$ cat src/rtl/lsu_pkg.sv
// Shared definitions for the load/store unit memory port: RV32I width codes,
// FSM states and the lane helpers used on both the request and response paths.
package lsu_pkg;

  localparam logic [2:0] LB  = 3'b000;
  localparam logic [2:0] LH  = 3'b001;
  localparam logic [2:0] LW  = 3'b010;
  localparam logic [2:0] LBU = 3'b100;
  localparam logic [2:0] LHU = 3'b101;

  typedef enum logic [1:0] {
    IDLE = 2'd0,
    WAIT = 2'd1,
    RESP = 2'd2
  } lsu_state_e;

  function automatic logic [3:0] byte_enable(input logic [2:0] funct3, input logic [1:0] offset);
    case (funct3)
      LB, LBU: byte_enable = 4'b0001 << offset;
      LH, LHU: byte_enable = 4'b0011 << offset;
      default: byte_enable = 4'b1111;
    endcase
  endfunction

  // Reserved width codes are folded into the misaligned/error path.
  function automatic logic is_misaligned(input logic [2:0] funct3, input logic [1:0] offset);
    case (funct3)
      LB, LBU: is_misaligned = 1'b0;
      LH, LHU: is_misaligned = offset[0];
      LW:      is_misaligned = (offset != 2'b00);
      default: is_misaligned = 1'b1;
    endcase
  endfunction

  function automatic logic [31:0] store_lanes(input logic [2:0] funct3, input logic [31:0] data);
    case (funct3)
      LB, LBU: store_lanes = {4{data[7:0]}};
      LH, LHU: store_lanes = {2{data[15:0]}};
      default: store_lanes = data;
    endcase
  endfunction

endpackage

$ cat src/rtl/load_extend.sv
// Combinational load lane selection and sign/zero extension for a read word.
module load_extend
  import lsu_pkg::*;
(
  input  logic [31:0] word,
  input  logic [1:0]  offset,
  input  logic [2:0]  funct3,
  output logic [31:0] value
);

  logic [7:0]  lane_b;
  logic [15:0] lane_h;

  always_comb begin
    case (offset)
      2'd0:    lane_b = word[7:0];
      2'd1:    lane_b = word[15:8];
      2'd2:    lane_b = word[23:16];
      default: lane_b = word[31:24];
    endcase
    lane_h = offset[1] ? word[31:16] : word[15:0];
    case (funct3)
      LB:      value = {{24{lane_b[7]}}, lane_b};
      LH:      value = {{16{lane_h[15]}}, lane_h};
      LBU:     value = {24'd0, lane_b};
      LHU:     value = {16'd0, lane_h};
      default: value = word;
    endcase
  end

endmodule

$ cat src/rtl/lsu_mem_port.sv
// Single-outstanding load/store port between the core and a word-wide memory
// with an ack handshake; loads return an extended value on the writeback port.
module lsu_mem_port
  import lsu_pkg::*;
(
  input  logic        clk,
  input  logic        rst,
  input  logic        req_valid,
  output logic        req_ready,
  input  logic        req_write,
  input  logic [2:0]  req_funct3,
  input  logic [31:0] req_addr,
  input  logic [31:0] req_wdata,
  input  logic [4:0]  req_rd,
  output logic        mem_req,
  output logic        mem_we,
  output logic [3:0]  mem_be,
  output logic [31:0] mem_addr,
  output logic [31:0] mem_wdata,
  input  logic        mem_ack,
  input  logic [31:0] mem_rdata,
  output logic        wb_valid,
  output logic [4:0]  wb_addr,
  output logic [31:0] wb_data,
  output logic        misalign_err
);

  lsu_state_e  state, state_next;
  logic        init_done;
  logic [31:0] addr_q, wdata_q, data_q;
  logic [2:0]  funct3_q;
  logic [4:0]  rd_q, wb_addr_q;
  logic        write_q;
  logic [3:0]  be_q;
  logic        err_q;
  logic        accept, req_misaligned, load_capture;
  logic [31:0] load_value;

  assign req_misaligned = is_misaligned(req_funct3, req_addr[1:0]);
  assign accept         = req_valid && req_ready;
  assign load_capture   = (state == WAIT) && mem_ack && !write_q && (rd_q != 5'd0);

  load_extend u_load_extend (
    .word   (mem_rdata),
    .offset (addr_q[1:0]),
    .funct3 (funct3_q),
    .value  (load_value)
  );

  always_ff @(posedge clk) begin
    if (rst) state <= IDLE;
    else     state <= state_next;
  end

  // init_done keeps req_ready low for the first cycle after reset releases.
  always_comb begin
    state_next = state;
    req_ready  = 1'b0;
    mem_req    = 1'b0;
    wb_valid   = 1'b0;
    case (state)
      IDLE: begin
        req_ready = init_done && !rst;
        if (req_valid && req_ready && !req_misaligned) state_next = WAIT;
      end
      WAIT: begin
        mem_req = 1'b1;
        if (mem_ack) state_next = write_q ? IDLE : RESP;
      end
      RESP: begin
        wb_valid   = (rd_q != 5'd0);
        state_next = IDLE;
      end
      default: state_next = IDLE;
    endcase
  end

  // The extended value and its register are captured together so the
  // writeback outputs hold steady across later requests.
  always_ff @(posedge clk) begin
    if (rst) begin
      init_done <= 1'b0;
      err_q     <= 1'b0;
      addr_q    <= '0;
      wdata_q   <= '0;
      funct3_q  <= '0;
      rd_q      <= '0;
      write_q   <= 1'b0;
      be_q      <= '0;
      data_q    <= '0;
      wb_addr_q <= '0;
    end else begin
      init_done <= 1'b1;
      err_q     <= accept && req_misaligned;
      if (accept) begin
        addr_q   <= req_addr;
        wdata_q  <= store_lanes(req_funct3, req_wdata);
        funct3_q <= req_funct3;
        rd_q     <= req_rd;
        write_q  <= req_write;
        be_q     <= byte_enable(req_funct3, req_addr[1:0]);
      end
      if (load_capture) begin
        data_q    <= load_value;
        wb_addr_q <= rd_q;
      end
    end
  end

  assign mem_we       = (state == WAIT) && write_q;
  assign mem_be       = (state == WAIT) ? be_q : 4'b0000;
  assign mem_addr     = {addr_q[31:2], 2'b00};
  assign mem_wdata    = wdata_q;
  assign wb_addr      = wb_addr_q;
  assign wb_data      = data_q;
  assign misalign_err = err_q;

endmodule
$ cat config.mk
export PLATFORM = ihp-sg13g2
export DESIGN_NAME = lsu_mem_port
export DESIGN_NICKNAME = d
export VERILOG_FILES = /design/src/rtl/lsu_pkg.sv /design/src/rtl/load_extend.sv /design/src/rtl/lsu_mem_port.sv
export SDC_FILE = /design/constraint.sdc
export NUM_CORES = 1
export LEC_CHECK = 0
export ABC_AREA = 1
export BUFFER_PORTS_ARGS = -buffer_cell sg13g2_buf_2
export CORE_ASPECT_RATIO = 1.25
export CORE_MARGIN = 20
export CORE_UTILIZATION = 55
export CTS_BUF_LIST = sg13g2_buf_2
export CTS_CLUSTER_DIAMETER = 40
export DETAILED_ROUTE_END_ITERATION = 7
export GPL_ROUTABILITY_DRIVEN = 0
export HOLD_SLACK_MARGIN = 0.05
export PLACE_DENSITY = 0.95
export SYNTH_ARGS = -nofsm -noshare
export SYNTH_HDL_FRONTEND = slang
export SYNTH_SLANG_ARGS = --single-unit
$ cat constraint.sdc
create_clock -name clk -period 2.1 [get_ports clk]
set_clock_uncertainty 0.15 [all_clocks]
set_input_delay 0.42 -clock clk [delete_from_list [all_inputs] [get_ports clk]]
set_output_delay 0.42 -clock clk [all_outputs]
set_load 0.005 [all_outputs]
$ cat ihp-sg13g2_excerpts/config.mk
# Excerpt of ihp-sg13g2/config.mk
# The design's config.mk overrides what is set with ?=.
export DONT_USE_CELLS += \
sg13g2_lgcp_1 \
sg13g2_sighold \
sg13g2_slgcp_1 \
sg13g2_dfrbp_2
export IO_PLACER_V ?= Metal2
export IO_PLACER_H ?= Metal3
export MIN_ROUTING_LAYER    ?= Metal2
export MAX_ROUTING_LAYER    ?= Metal5
$ cat ihp-sg13g2_excerpts/tech.lef
# Excerpt of ihp-sg13g2/lef/sg13g2_tech.lef
LAYER Metal1
  TYPE ROUTING ;
  DIRECTION HORIZONTAL ;
  PITCH 0.42 ;
  WIDTH 0.16 ;
END Metal1
LAYER Metal2
  TYPE ROUTING ;
  DIRECTION VERTICAL ;
  PITCH 0.48 ;
  WIDTH 0.20 ;
END Metal2
LAYER Metal3
  TYPE ROUTING ;
  DIRECTION HORIZONTAL ;
  PITCH 0.42 ;
  WIDTH 0.20 ;
END Metal3
LAYER Metal4
  TYPE ROUTING ;
  DIRECTION VERTICAL ;
  PITCH 0.48 ;
  WIDTH 0.20 ;
END Metal4
LAYER Metal5
  TYPE ROUTING ;
  DIRECTION HORIZONTAL ;
  PITCH 0.42 ;
  WIDTH 0.20 ;
END Metal5
# Excerpt of ihp-sg13g2/lef/sg13g2_stdcell.lef
SITE CoreSite
  CLASS CORE ;
  SIZE 0.48 BY 3.78 ;
END CoreSite
$ cat ihp-sg13g2_excerpts/setRC.tcl
# Excerpt of ihp-sg13g2/setRC.tcl
# kohm/um and pF/um, for estimates until the routed wires are extracted.
set_layer_rc -layer Metal2 -resistance 2.53519E-03 -capacitance 1.69121E-04
set_layer_rc -layer Metal3 -resistance 1.54329E-03 -capacitance 1.82832E-04
set_layer_rc -layer Metal4 -resistance 6.31424E-04 -capacitance 1.66454E-04
set_layer_rc -layer Metal5 -resistance 6.84051E-04 -capacitance 8.57431E-05
set_wire_rc -signal -resistance 2.07259E-03 -capacitance 1.73072E-04
set_wire_rc -clock -resistance 2.48603E-03 -capacitance 1.44812E-04
$ cat ihp-sg13g2_excerpts/cells.lib
/* Parts of the Liberty data used for synthesis and timing (excerpt, values as in the source).
   Cells: for some kinds of gate, the type with the most total area after synthesis (run 1). It also
   covers part of the worst setup path after synthesis (run 1). Delay tables are given for some arcs
   of that path, cut to the rows and columns near its slews and loads. The other tables are samples,
   cut to their first index points. Other cells, attributes and tables are omitted. */
/* ihp-sg13g2/lib/sg13g2_stdcell_typ_1p20V_25C.lib */
library (sg13g2_stdcell_typ_1p20V_25C) {
  delay_model : table_lookup;
  capacitive_load_unit (1,pf);
  leakage_power_unit : "1pW";
  time_unit : "1ns";
  voltage_unit : "1V";
  nom_temperature : 25;
  nom_voltage : 1.2;
  operating_conditions (sg13g2_stdcell_typ_1p20V_25C) {
    process : 1;
    temperature : 25;
    voltage : 1.2;
  }
  power_lut_template (POWER_7x7ds1) {
    variable_1 : input_transition_time;
    variable_2 : total_output_net_capacitance;
  }
  lu_table_template (TIMING_DELAY_7x7ds1) {
    variable_1 : input_net_transition;
    variable_2 : total_output_net_capacitance;
  }
  power_lut_template (passive_POWER_7x1ds1) {
    variable_1 : input_transition_time;
  }
  cell (sg13g2_a21oi_1) {
    area : 9.072;
    cell_leakage_power : 114.477;
    pin (Y) {
      direction : "output";
      function : "!((A1*A2)+B1)";
      timing () {
        related_pin : "A1";
        timing_sense : negative_unate;
        timing_type : combinational;
        cell_fall (TIMING_DELAY_7x7ds1) {
          index_1 ("0.0186, 0.0966");
          index_2 ("0.001, 0.0234");
          values ( \
            "0.0394872, 0.134277", \
            "0.0686326, 0.176287" \
          );
        }
      }
      internal_power () {
        related_pin : "B1";
        rise_power (POWER_7x7ds1) {
          index_1 ("0.0186, 0.0966");
          index_2 ("0.001, 0.0234, 0.039");
          values ( \
            "0.00220478, 0.00264468, 0.0026041", \
            "0.00214634, 0.00240001, 0.00244723" \
          );
        }
      }
    }
    pin (A1) {
      direction : "input";
      capacitance : 0.00301392;
    }
    pin (A2) {
      direction : "input";
      capacitance : 0.00304949;
    }
    pin (B1) {
      direction : "input";
      capacitance : 0.00287829;
    }
  }
  cell (sg13g2_buf_4) {
    area : 14.5152;
    pin (X) {
      direction : "output";
      function : "A";
      timing () {
        related_pin : "A";
        timing_sense : positive_unate;
        timing_type : combinational;
        cell_fall (TIMING_DELAY_7x7ds1) {
          index_1 ("0.0186, 0.0966");
          index_2 ("0.001, 0.0936");
          values ( \
            "0.0624446, 0.126646", \
            "0.0998451, 0.165055" \
          );
        }
      }
    }
    pin (A) {
      direction : "input";
      capacitance : 0.00370215;
    }
  }
  cell (sg13g2_buf_8) {
    area : 23.5872;
    pin (X) {
      direction : "output";
      function : "A";
      timing () {
        related_pin : "A";
        timing_sense : positive_unate;
        timing_type : combinational;
        cell_fall (TIMING_DELAY_7x7ds1) {
          index_1 ("0.0186, 0.0966");
          index_2 ("0.001, 0.1872");
          values ( \
            "0.0630408, 0.128584", \
            "0.100198, 0.166951" \
          );
        }
      }
    }
    pin (A) {
      direction : "input";
      capacitance : 0.00856578;
    }
  }
  cell (sg13g2_dfrbpq_1) {
    area : 48.9888;
    cell_leakage_power : 510.516;
    pin (Q) {
      direction : "output";
      function : "IQ";
    }
    pin (CLK) {
      direction : "input";
      capacitance : 0.00276968;
      internal_power () {
        rise_power (passive_POWER_7x1ds1) {
          index_1 ("0.0186, 0.0966, 0.174");
          values ( \
            "0.0110468, 0.0106605, 0.0106869" \
          );
        }
      }
    }
    pin (D) {
      direction : "input";
      capacitance : 0.00141962;
    }
    pin (RESET_B) {
      direction : "input";
      capacitance : 0.00508666;
    }
    ff (IQ,IQN) {
      clear : "RESET_B'";
      clocked_on : "CLK";
      next_state : "D";
    }
  }
  cell (sg13g2_nand2_1) {
    area : 7.2576;
    cell_leakage_power : 81.2456;
    pin (Y) {
      direction : "output";
      function : "!(A*B)";
    }
    pin (A) {
      direction : "input";
      capacitance : 0.00288593;
    }
    pin (B) {
      direction : "input";
      capacitance : 0.00297812;
    }
  }
  cell (sg13g2_nand3_1) {
    area : 9.072;
    pin (Y) {
      direction : "output";
      function : "!(A*B*C)";
      timing () {
        related_pin : "A";
        timing_sense : negative_unate;
        timing_type : combinational;
        cell_fall (TIMING_DELAY_7x7ds1) {
          index_1 ("0.0186, 0.0966");
          index_2 ("0.001, 0.0234");
          values ( \
            "0.0439296, 0.180243", \
            "0.0694206, 0.217081" \
          );
        }
      }
    }
    pin (A) {
      direction : "input";
      capacitance : 0.00287977;
    }
    pin (B) {
      direction : "input";
      capacitance : 0.00300949;
    }
    pin (C) {
      direction : "input";
      capacitance : 0.00297917;
    }
  }
  cell (sg13g2_nor2b_2) {
    area : 12.7008;
    pin (Y) {
      direction : "output";
      function : "!(A+!B_N)";
      timing () {
        related_pin : "A";
        timing_sense : negative_unate;
        timing_type : combinational;
        cell_rise (TIMING_DELAY_7x7ds1) {
          index_1 ("0.0186, 0.0966");
          index_2 ("0.001, 0.0468");
          values ( \
            "0.0307219, 0.166918", \
            "0.0513053, 0.202243" \
          );
        }
      }
    }
    pin (A) {
      direction : "input";
      capacitance : 0.00567165;
    }
    pin (B_N) {
      direction : "input";
      capacitance : 0.00268047;
    }
  }
  cell (sg13g2_o21ai_1) {
    area : 9.072;
    cell_leakage_power : 126.64;
    pin (Y) {
      direction : "output";
      function : "!((A1+A2)*B1)";
    }
    pin (A1) {
      direction : "input";
      capacitance : 0.00337155;
    }
    pin (A2) {
      direction : "input";
      capacitance : 0.0033406;
    }
    pin (B1) {
      direction : "input";
      capacitance : 0.00320963;
    }
  }
}
* Cells and area after synthesis (run 1), for the excerpt's cell types
** Instances and area
- dfrbpq_1 :: count 118, area of all instances 5780.7 µm²
- a21oi_1 :: count 134, area of all instances 1215.6 µm²
- o21ai_1 :: count 93, area of all instances 843.7 µm²
- nand2_1 :: count 74, area of all instances 537.1 µm²
- buf_4 :: count 15, area of all instances 217.7 µm²
- buf_8 :: count 9, area of all instances 212.3 µm²
- nand3_1 :: count 12, area of all instances 108.9 µm²
- nor2b_2 :: count 1, area of all instances 12.7 µm²
- types not in the excerpt (20) :: count 292, area of all instances 2284.3 µm²
- all cells :: count 748, area of all instances 11213.0 µm²

* Slew, load and delay along the worst setup path after synthesis (run 1)
Ideal clock, no wire load.
** Start of the path
- Kind :: input port to flip-flop
- Arrival at the input port :: 0.4200 ns
** Arcs
- buf_8 :: timing arc A->X, transitions fall->fall, input transition 0.0000 ns, fanout 10, load 0.0302 pF, cell delay 0.0644 ns
- nor2b_2 :: timing arc A->Y, transitions fall->rise, input transition 0.0262 ns, fanout 2, load 0.0055 pF, cell delay 0.0461 ns
- nand3_1 :: timing arc A->Y, transitions rise->fall, input transition 0.0418 ns, fanout 1, load 0.0036 pF, cell delay 0.0674 ns
- buf_4 :: timing arc A->X, transitions fall->fall, input transition 0.0594 ns, fanout 4, load 0.0236 pF, cell delay 0.0978 ns
- buf_4 :: timing arc A->X, transitions fall->fall, input transition 0.0340 ns, fanout 10, load 0.0324 pF, cell delay 0.0917 ns
- buf_4 :: timing arc A->X, transitions fall->fall, input transition 0.0396 ns, fanout 10, load 0.0302 pF, cell delay 0.0928 ns
- a21oi_1 :: timing arc A2->Y, transitions fall->rise, input transition 0.0382 ns, fanout 1, load 0.0030 pF, cell delay 0.0738 ns
- a21oi_1 :: timing arc A1->Y, transitions rise->fall, input transition 0.0596 ns, fanout 1, load 0.0014 pF, cell delay 0.0568 ns
** End of the path
- Data arrival time :: 1.0108 ns
- Data required time :: 1.8240 ns
- Path slack :: 0.8132 ns

==> results.toml, run 1 <==
[power_and_ir_drop]
power_density_mw_per_mm2 = 309
leakage_uw = 0.383
p_seq_share_pct = 67.0
combPwrFrac_pct = 10.4
p_clk_share_pct = 22.6
p_switching_uw = 887
swShare_pct = 18.8
ir_drop_uv = 4410
intPower_uw = 3820

[route]
detail-route-antenna-nets = 0
wl_per_cell_um = 25.8
wl_mm = 31.0
dr.pass1.iters = 5
vias = 6623
post_drt_via_cell_ratio = 5.52
post-route-drc-count = 0
drtIter0Drc = 560

[logic_synthesis]
ys_top_cells_by_area = "dfrbpq_1, a21oi_1, o21ai_1"
syn_inst = 748
ys_seq_area_share_pct = 51.6
synth_top_area_share_pct = 51.6
yosys_register_bits = 118
synth_xor_xnor_area_share_pct = 0
synth.largest_area_cell = "dfrbpq_1"
ys_types = 28
synth-compound-area-share_pct = 20.9
avgSynthCellArea_um2 = 15.0
syn_area_mm2 = 0.0112
ys_dominant_reg_cell = "dfrbpq_1"
yosysWarningCount = 1
muxShareOfSynthArea_pct = 0
synth_simple_gate_area_share_pct = 15.1
synth_comb_area_leader = "compound AO/OA/AOI/OAI gates"

[worst_setup_path]
slowest_delay_ns = 0.37
critPathArrivalTime_ns = 1.97
crit_chain = "dlygate4sd3_1 -> buf_2 -> nor2b_2 -> nand3_1 -> buf_1 -> nor2_2 -> buf_1 -> nand2_1 -> a21oi_1"
critical_path_class = "in2reg"
required_ns = 2.22
cp_max_fo = 8
crit_slowest_cell = "dlygate4sd3_1"
crit_top_cell = "buf_1"
crit_path_end_kind = "flip-flop"
crit_start = "rst"
startpoint_type = "input port"
r2r_start = "state[1]"

[clocking]
cts.repair.resized = 0
cts_root_buffer = "buf_2"
htreeDepth = 5
cts_tree = "built"
cts_buffers = 49
clk_path_buf_depth = 3
clock-sinks = 118
path_clk_slew_ns = 0.05
insertion_delay_ns = 0.41

[place]
port_buffers = 216
place_ws_ns = 0.357
hpwlAfterDp_mm = 22.4

[floorplanning]
taps = 0
die_x_um = 168
ios = 219
dieArea_mm2 = 0.0335
die_h_um = 200
start_util_pct = 56.9
row_count = 41
core-area_mm2 = 0.0197

[layout]
final_core_util_pct = 77.5
layout_commonest_cell = "buf_2"
drive_gt1_share_pct = 24.5
syn_to_final_growth_pct = 36.2
fin_nets = 1300
final_cell_mix = "buf_2, a21oi_1, dfrbpq_1, tiehi, o21ai_1"
antenna_cells = 0

[grt]
grt_max_degree = 17
first_global_vias = 5928
antenna_found_initial = 0
track_usage_pct = 11.4
overflow = 0
grt_pass1_wl_mm = 42.4

[hold_path]
hold_start = "req_wdata[31]"
hold_class = "in2reg"

[timing]
fanout_violations = 1
slew_viol_final = 0
final-hold-violation-count = 0
setup_tns_ns = 0
worst_pin_slew_ns = 0.217
fin_crit_ns = 1.85
slew_headroom_pct = 91.3
setup_slack_ns = 0.252
post-route-period-util_pct = 88.0
grt_setup_unrepaired = "false"
hold-worst-slack_ns = 0.104
finalSetupViolCount = 0
fmax_ghz = 0.541

[flow_run]
drv_cap = 0

[run_status]
status = "finished with violations"
violations = "max-fanout violations"
registers in the layout, indices dropped and copies added, names as in the netlist:
register and cells:
addr_q 32, mem_wdata 32, wb_data 32, rd_q 5
wb_addr 5, be_q 4, funct3_q 3, state 2
init_done 1, misalign_err 1, write_q 1
metrics by stage:
| stage | power [µW] | instances | instance area (µm²) |
|---|---|---|---|
| floorplan | 3420 | 866 | 12100 |
| global placement | 3570 | 1074 | 13700 |
| detailed placement | 3590 | 1074 | 13700 |
| CTS | 4630 | 1155 | 14600 |
| global route | 4880 | 1199 | 15300 |
| finish | 4710 | 1199 | 15300 |
worst max-delay path, delay by kind of cell:
kind                   cells  cell delay [ns]
AOI/OAI and AO/OA          1             0.12
and+or+nand+nor            4             0.54
buffers and inverters      4             0.89
kinds of logic after synthesis:
logic type,count (synthesis)
AND/OR/NAND/NOR,212
flip-flops,118
buffers and inverters,169
AO/OA/AOI/OAI,247
other,2
Yosys cell counts (all sizes together) (8+ instances only):
| cell | n |
|---|---|
| a21oi | 144 |
| a221oi | 8 |
| buf | 82 |
| dfrbpq | 118 |
| inv | 87 |
| nand2 | 81 |
| nand2b | 20 |
| nand3 | 12 |
| nor2 | 72 |
| nor2b | 17 |
| nor3 | 8 |
| o21ai | 93 |
final timing paths:
path,endpoint,slack (ns),depth (start not counted)
setup / recovery,mem_wdata[21],0.25,9
setup reg to reg,mem_wdata[21],0.46,7
hold / removal,mem_wdata[31],0.10,3
hold reg to reg,wb_addr[1],0.14,2
power by group through the flow:
stage / clock network [µW] / registers [µW] / logic [µW]
3_5_place_dp: 0 / 3200 / 389
4_1_cts: 1060 / 3160 / 417
6_report: 1060 / 3160 / 491
3_3_place_gp: 0 / 3200 / 378
2_1_floorplan: 0 / 3190 / 229
5_1_grt: 1180 / 3160 / 537
final cells by class:
type	count	area, µm²
clock buffers	49	445
clock inverters	10	54.4
fillers	858	4440
inverters	87	501
multi-input cells	459	4040
flip-flops and latches	118	5780
tie cells	120	871
repair buffers	356	3580
metal layers:
metal	vias up	share of wire [%]	wire, µm	global-route usage, %
Metal5	-	0.26	81	0
Metal4	9	9.5	2950	0.441
Metal3	385	37	11500	15.3
Metal2	2961	53	16400	32.4
Metal1	3268	-	-	-
repair_timing:
item | in CTS | in global routing
setup buffers | 0 | 0
endpoints found under the hold margin | 25 | 44
hold buffers | 22 | 44
Note: power is estimated with default switching activity, not from simulation.
==> inputs of run 2 (changes only) <==
==> constraint.sdc (replaced) <==
create_clock -name clk -period 2.1 [get_ports clk]
set_clock_uncertainty 0.15 [all_clocks]
set_input_delay 0.315 -clock clk [delete_from_list [all_inputs] [get_ports clk]]
set_output_delay 0.315 -clock clk [all_outputs]
set_load 0.005 [all_outputs]
==> results.toml, run 2 (synthesized netlist as in run 1, its figures left out) <==
[grt]
antenna_found_initial = 0
grt_pass1_wl_mm = 50.0
track_usage_pct = 13.5
grt_max_degree = 17
overflow = 0
first_global_vias = 6734

[worst_setup_path]
cp_max_fo = 8
crit_path_end_kind = "flip-flop"
required_ns = 2.25
r2r-end = "mem_wdata[23]"
critical_path_class = "in2reg"
setup.worst_path.end = "mem_wdata[23]"
startpoint_type = "input port"
regToRegSetupSlack_ns = 0.20
crit_start = "rst"
reg2regPathDepth = 9
r2r_start = "state[1]"
critPathArrivalTime_ns = 2.09

[timing]
slew_viol_final = 0
final-hold-violation-count = 0
post-route-period-util_pct = 92.3
fin_crit_ns = 1.94
setup_tns_ns = 0
fanout_violations = 1
grt_setup_unrepaired = "false"
setup_slack_ns = 0.161
fmax_ghz = 0.516
slew_headroom_pct = 90.3
finalSetupViolCount = 0
worst_pin_slew_ns = 0.243

[place]
port_buffers = 216
hpwlAfterDp_mm = 22.2
place_ws_ns = 0.477

[clocking]
clock-sinks = 118
cts_tree = "built"
cts.repair.resized = 0
cts_buffers = 49
insertion_delay_ns = 0.42
cts_root_buffer = "buf_2"
path_clk_slew_ns = 0.06
clk_path_buf_depth = 3
htreeDepth = 5
postCtsSetupBuffers = 0

[run_status]
status = "finished with violations"
violations = "max-fanout violations"

[power_and_ir_drop]
p_seq_share_pct = 65.6
p_switching_uw = 949
leakage_uw = 0.375
fin_total_pwr_uw = 4810
power_density_mw_per_mm2 = 303
combPwrFrac_pct = 11.4
intPower_uw = 3860
swShare_pct = 19.7
ir_drop_uv = 3990
p_clk_share_pct = 23.0

[route]
vias = 7032
wl_per_cell_um = 27.2
detail-route-antenna-nets = 0
drtIter0Drc = 593
post-route-drc-count = 0
wl_mm = 33.7
dr.pass1.iters = 5
post_drt_via_cell_ratio = 5.68

[layout]
fin_nets = 1340
drive_gt1_share_pct = 23.6
final_cell_mix = "buf_2, a21oi_1, dfrbpq_1, tiehi, dlygate4sd3_1"
antenna_cells = 0
final_core_util_pct = 80.6
syn_to_final_growth_pct = 41.7
layout_commonest_cell = "buf_2"

[floorplanning]
die_x_um = 168
start_util_pct = 56.9
die_h_um = 200
dieArea_mm2 = 0.0335
core-area_mm2 = 0.0197
row_count = 41
ios = 219
taps = 0

[hold_path]
hold_depth = 5
hold_class = "in2reg"

[flow_run]
drv_cap = 0
run 2: cell count changes in the layout (fill, tap and decap cells not counted):
cell           before  now
dlygate4sd3_1      66  103
buf_2             267  265
buf_1              72   77
run 2: power by group through the flow:
| stage | Combinational, µW | Sequential (µW) | Clock (µW) |
|---|---|---|---|
| finish | 547 | 3160 | 1110 |
| global route | 592 | 3160 | 1210 |
| CTS | 510 | 3160 | 1070 |
| detailed placement | 389 | 3200 | 0 |
| global placement | 378 | 3200 | 0 |
| floorplan | 229 | 3190 | 0 |
run 2: layer usage:
| layer | vias to the layer above | global-route usage, % | routed length [µm] |
|---|---|---|---|
| Metal5 | - | 0 | 23 |
| Metal1 | 3343 | - | - |
| Metal2 | 3235 | 38.7 | 17900 |
| Metal3 | 449 | 17.0 | 12500 |
| Metal4 | 5 | 1.42 | 3290 |
run 2: what timing repair did:
action,4_1_cts,5_1_grt
hold endpoints to repair,96,3
setup endpoints to repair,0,0
hold buffers,102,1
run 2: final cells by class:
type | count | area, µm²
clock buffer | 49 | 445
tie | 120 | 871
sequential | 118 | 5780
multi-input combinational | 459 | 4040
fill | 728 | 3820
timing repair buffer | 396 | 4200
clock inverter | 10 | 54.4
inverter | 87 | 501
run 2: worst min path at each step:
stage                       startpoint         end
after floorplan             addr_q[10]  addr_q[10]
after global placement      addr_q[31]  addr_q[31]
after detailed placement    addr_q[27]  addr_q[27]
after CTS                 mem_rdata[7]  wb_data[7]
after global routing      mem_rdata[3]  wb_data[3]
final                     mem_rdata[7]  wb_data[7]
run 2: per-stage QoR:
stage                     hold WS, ns  instances  area [µm²]
after detailed placement        0.127       1077       13700
after global routing           0.0524       1239       15900
after global placement          0.123       1077       13700
after CTS                      0.0543       1238       15900
after floorplan                 0.114        866       12100
final                          0.0820       1239       15900
run 2: worst max-delay path, cell delays in order:
cell           delay, ns
dlygate4sd3_1       0.38
buf_2               0.09
nor2b_2             0.05
nand3_1             0.11
buf_1               0.19
buf_1               0.18
buf_1               0.17
nor2_1              0.08
a21oi_1             0.06
a21oi_1             0.08
dlygate4sd3_1       0.39
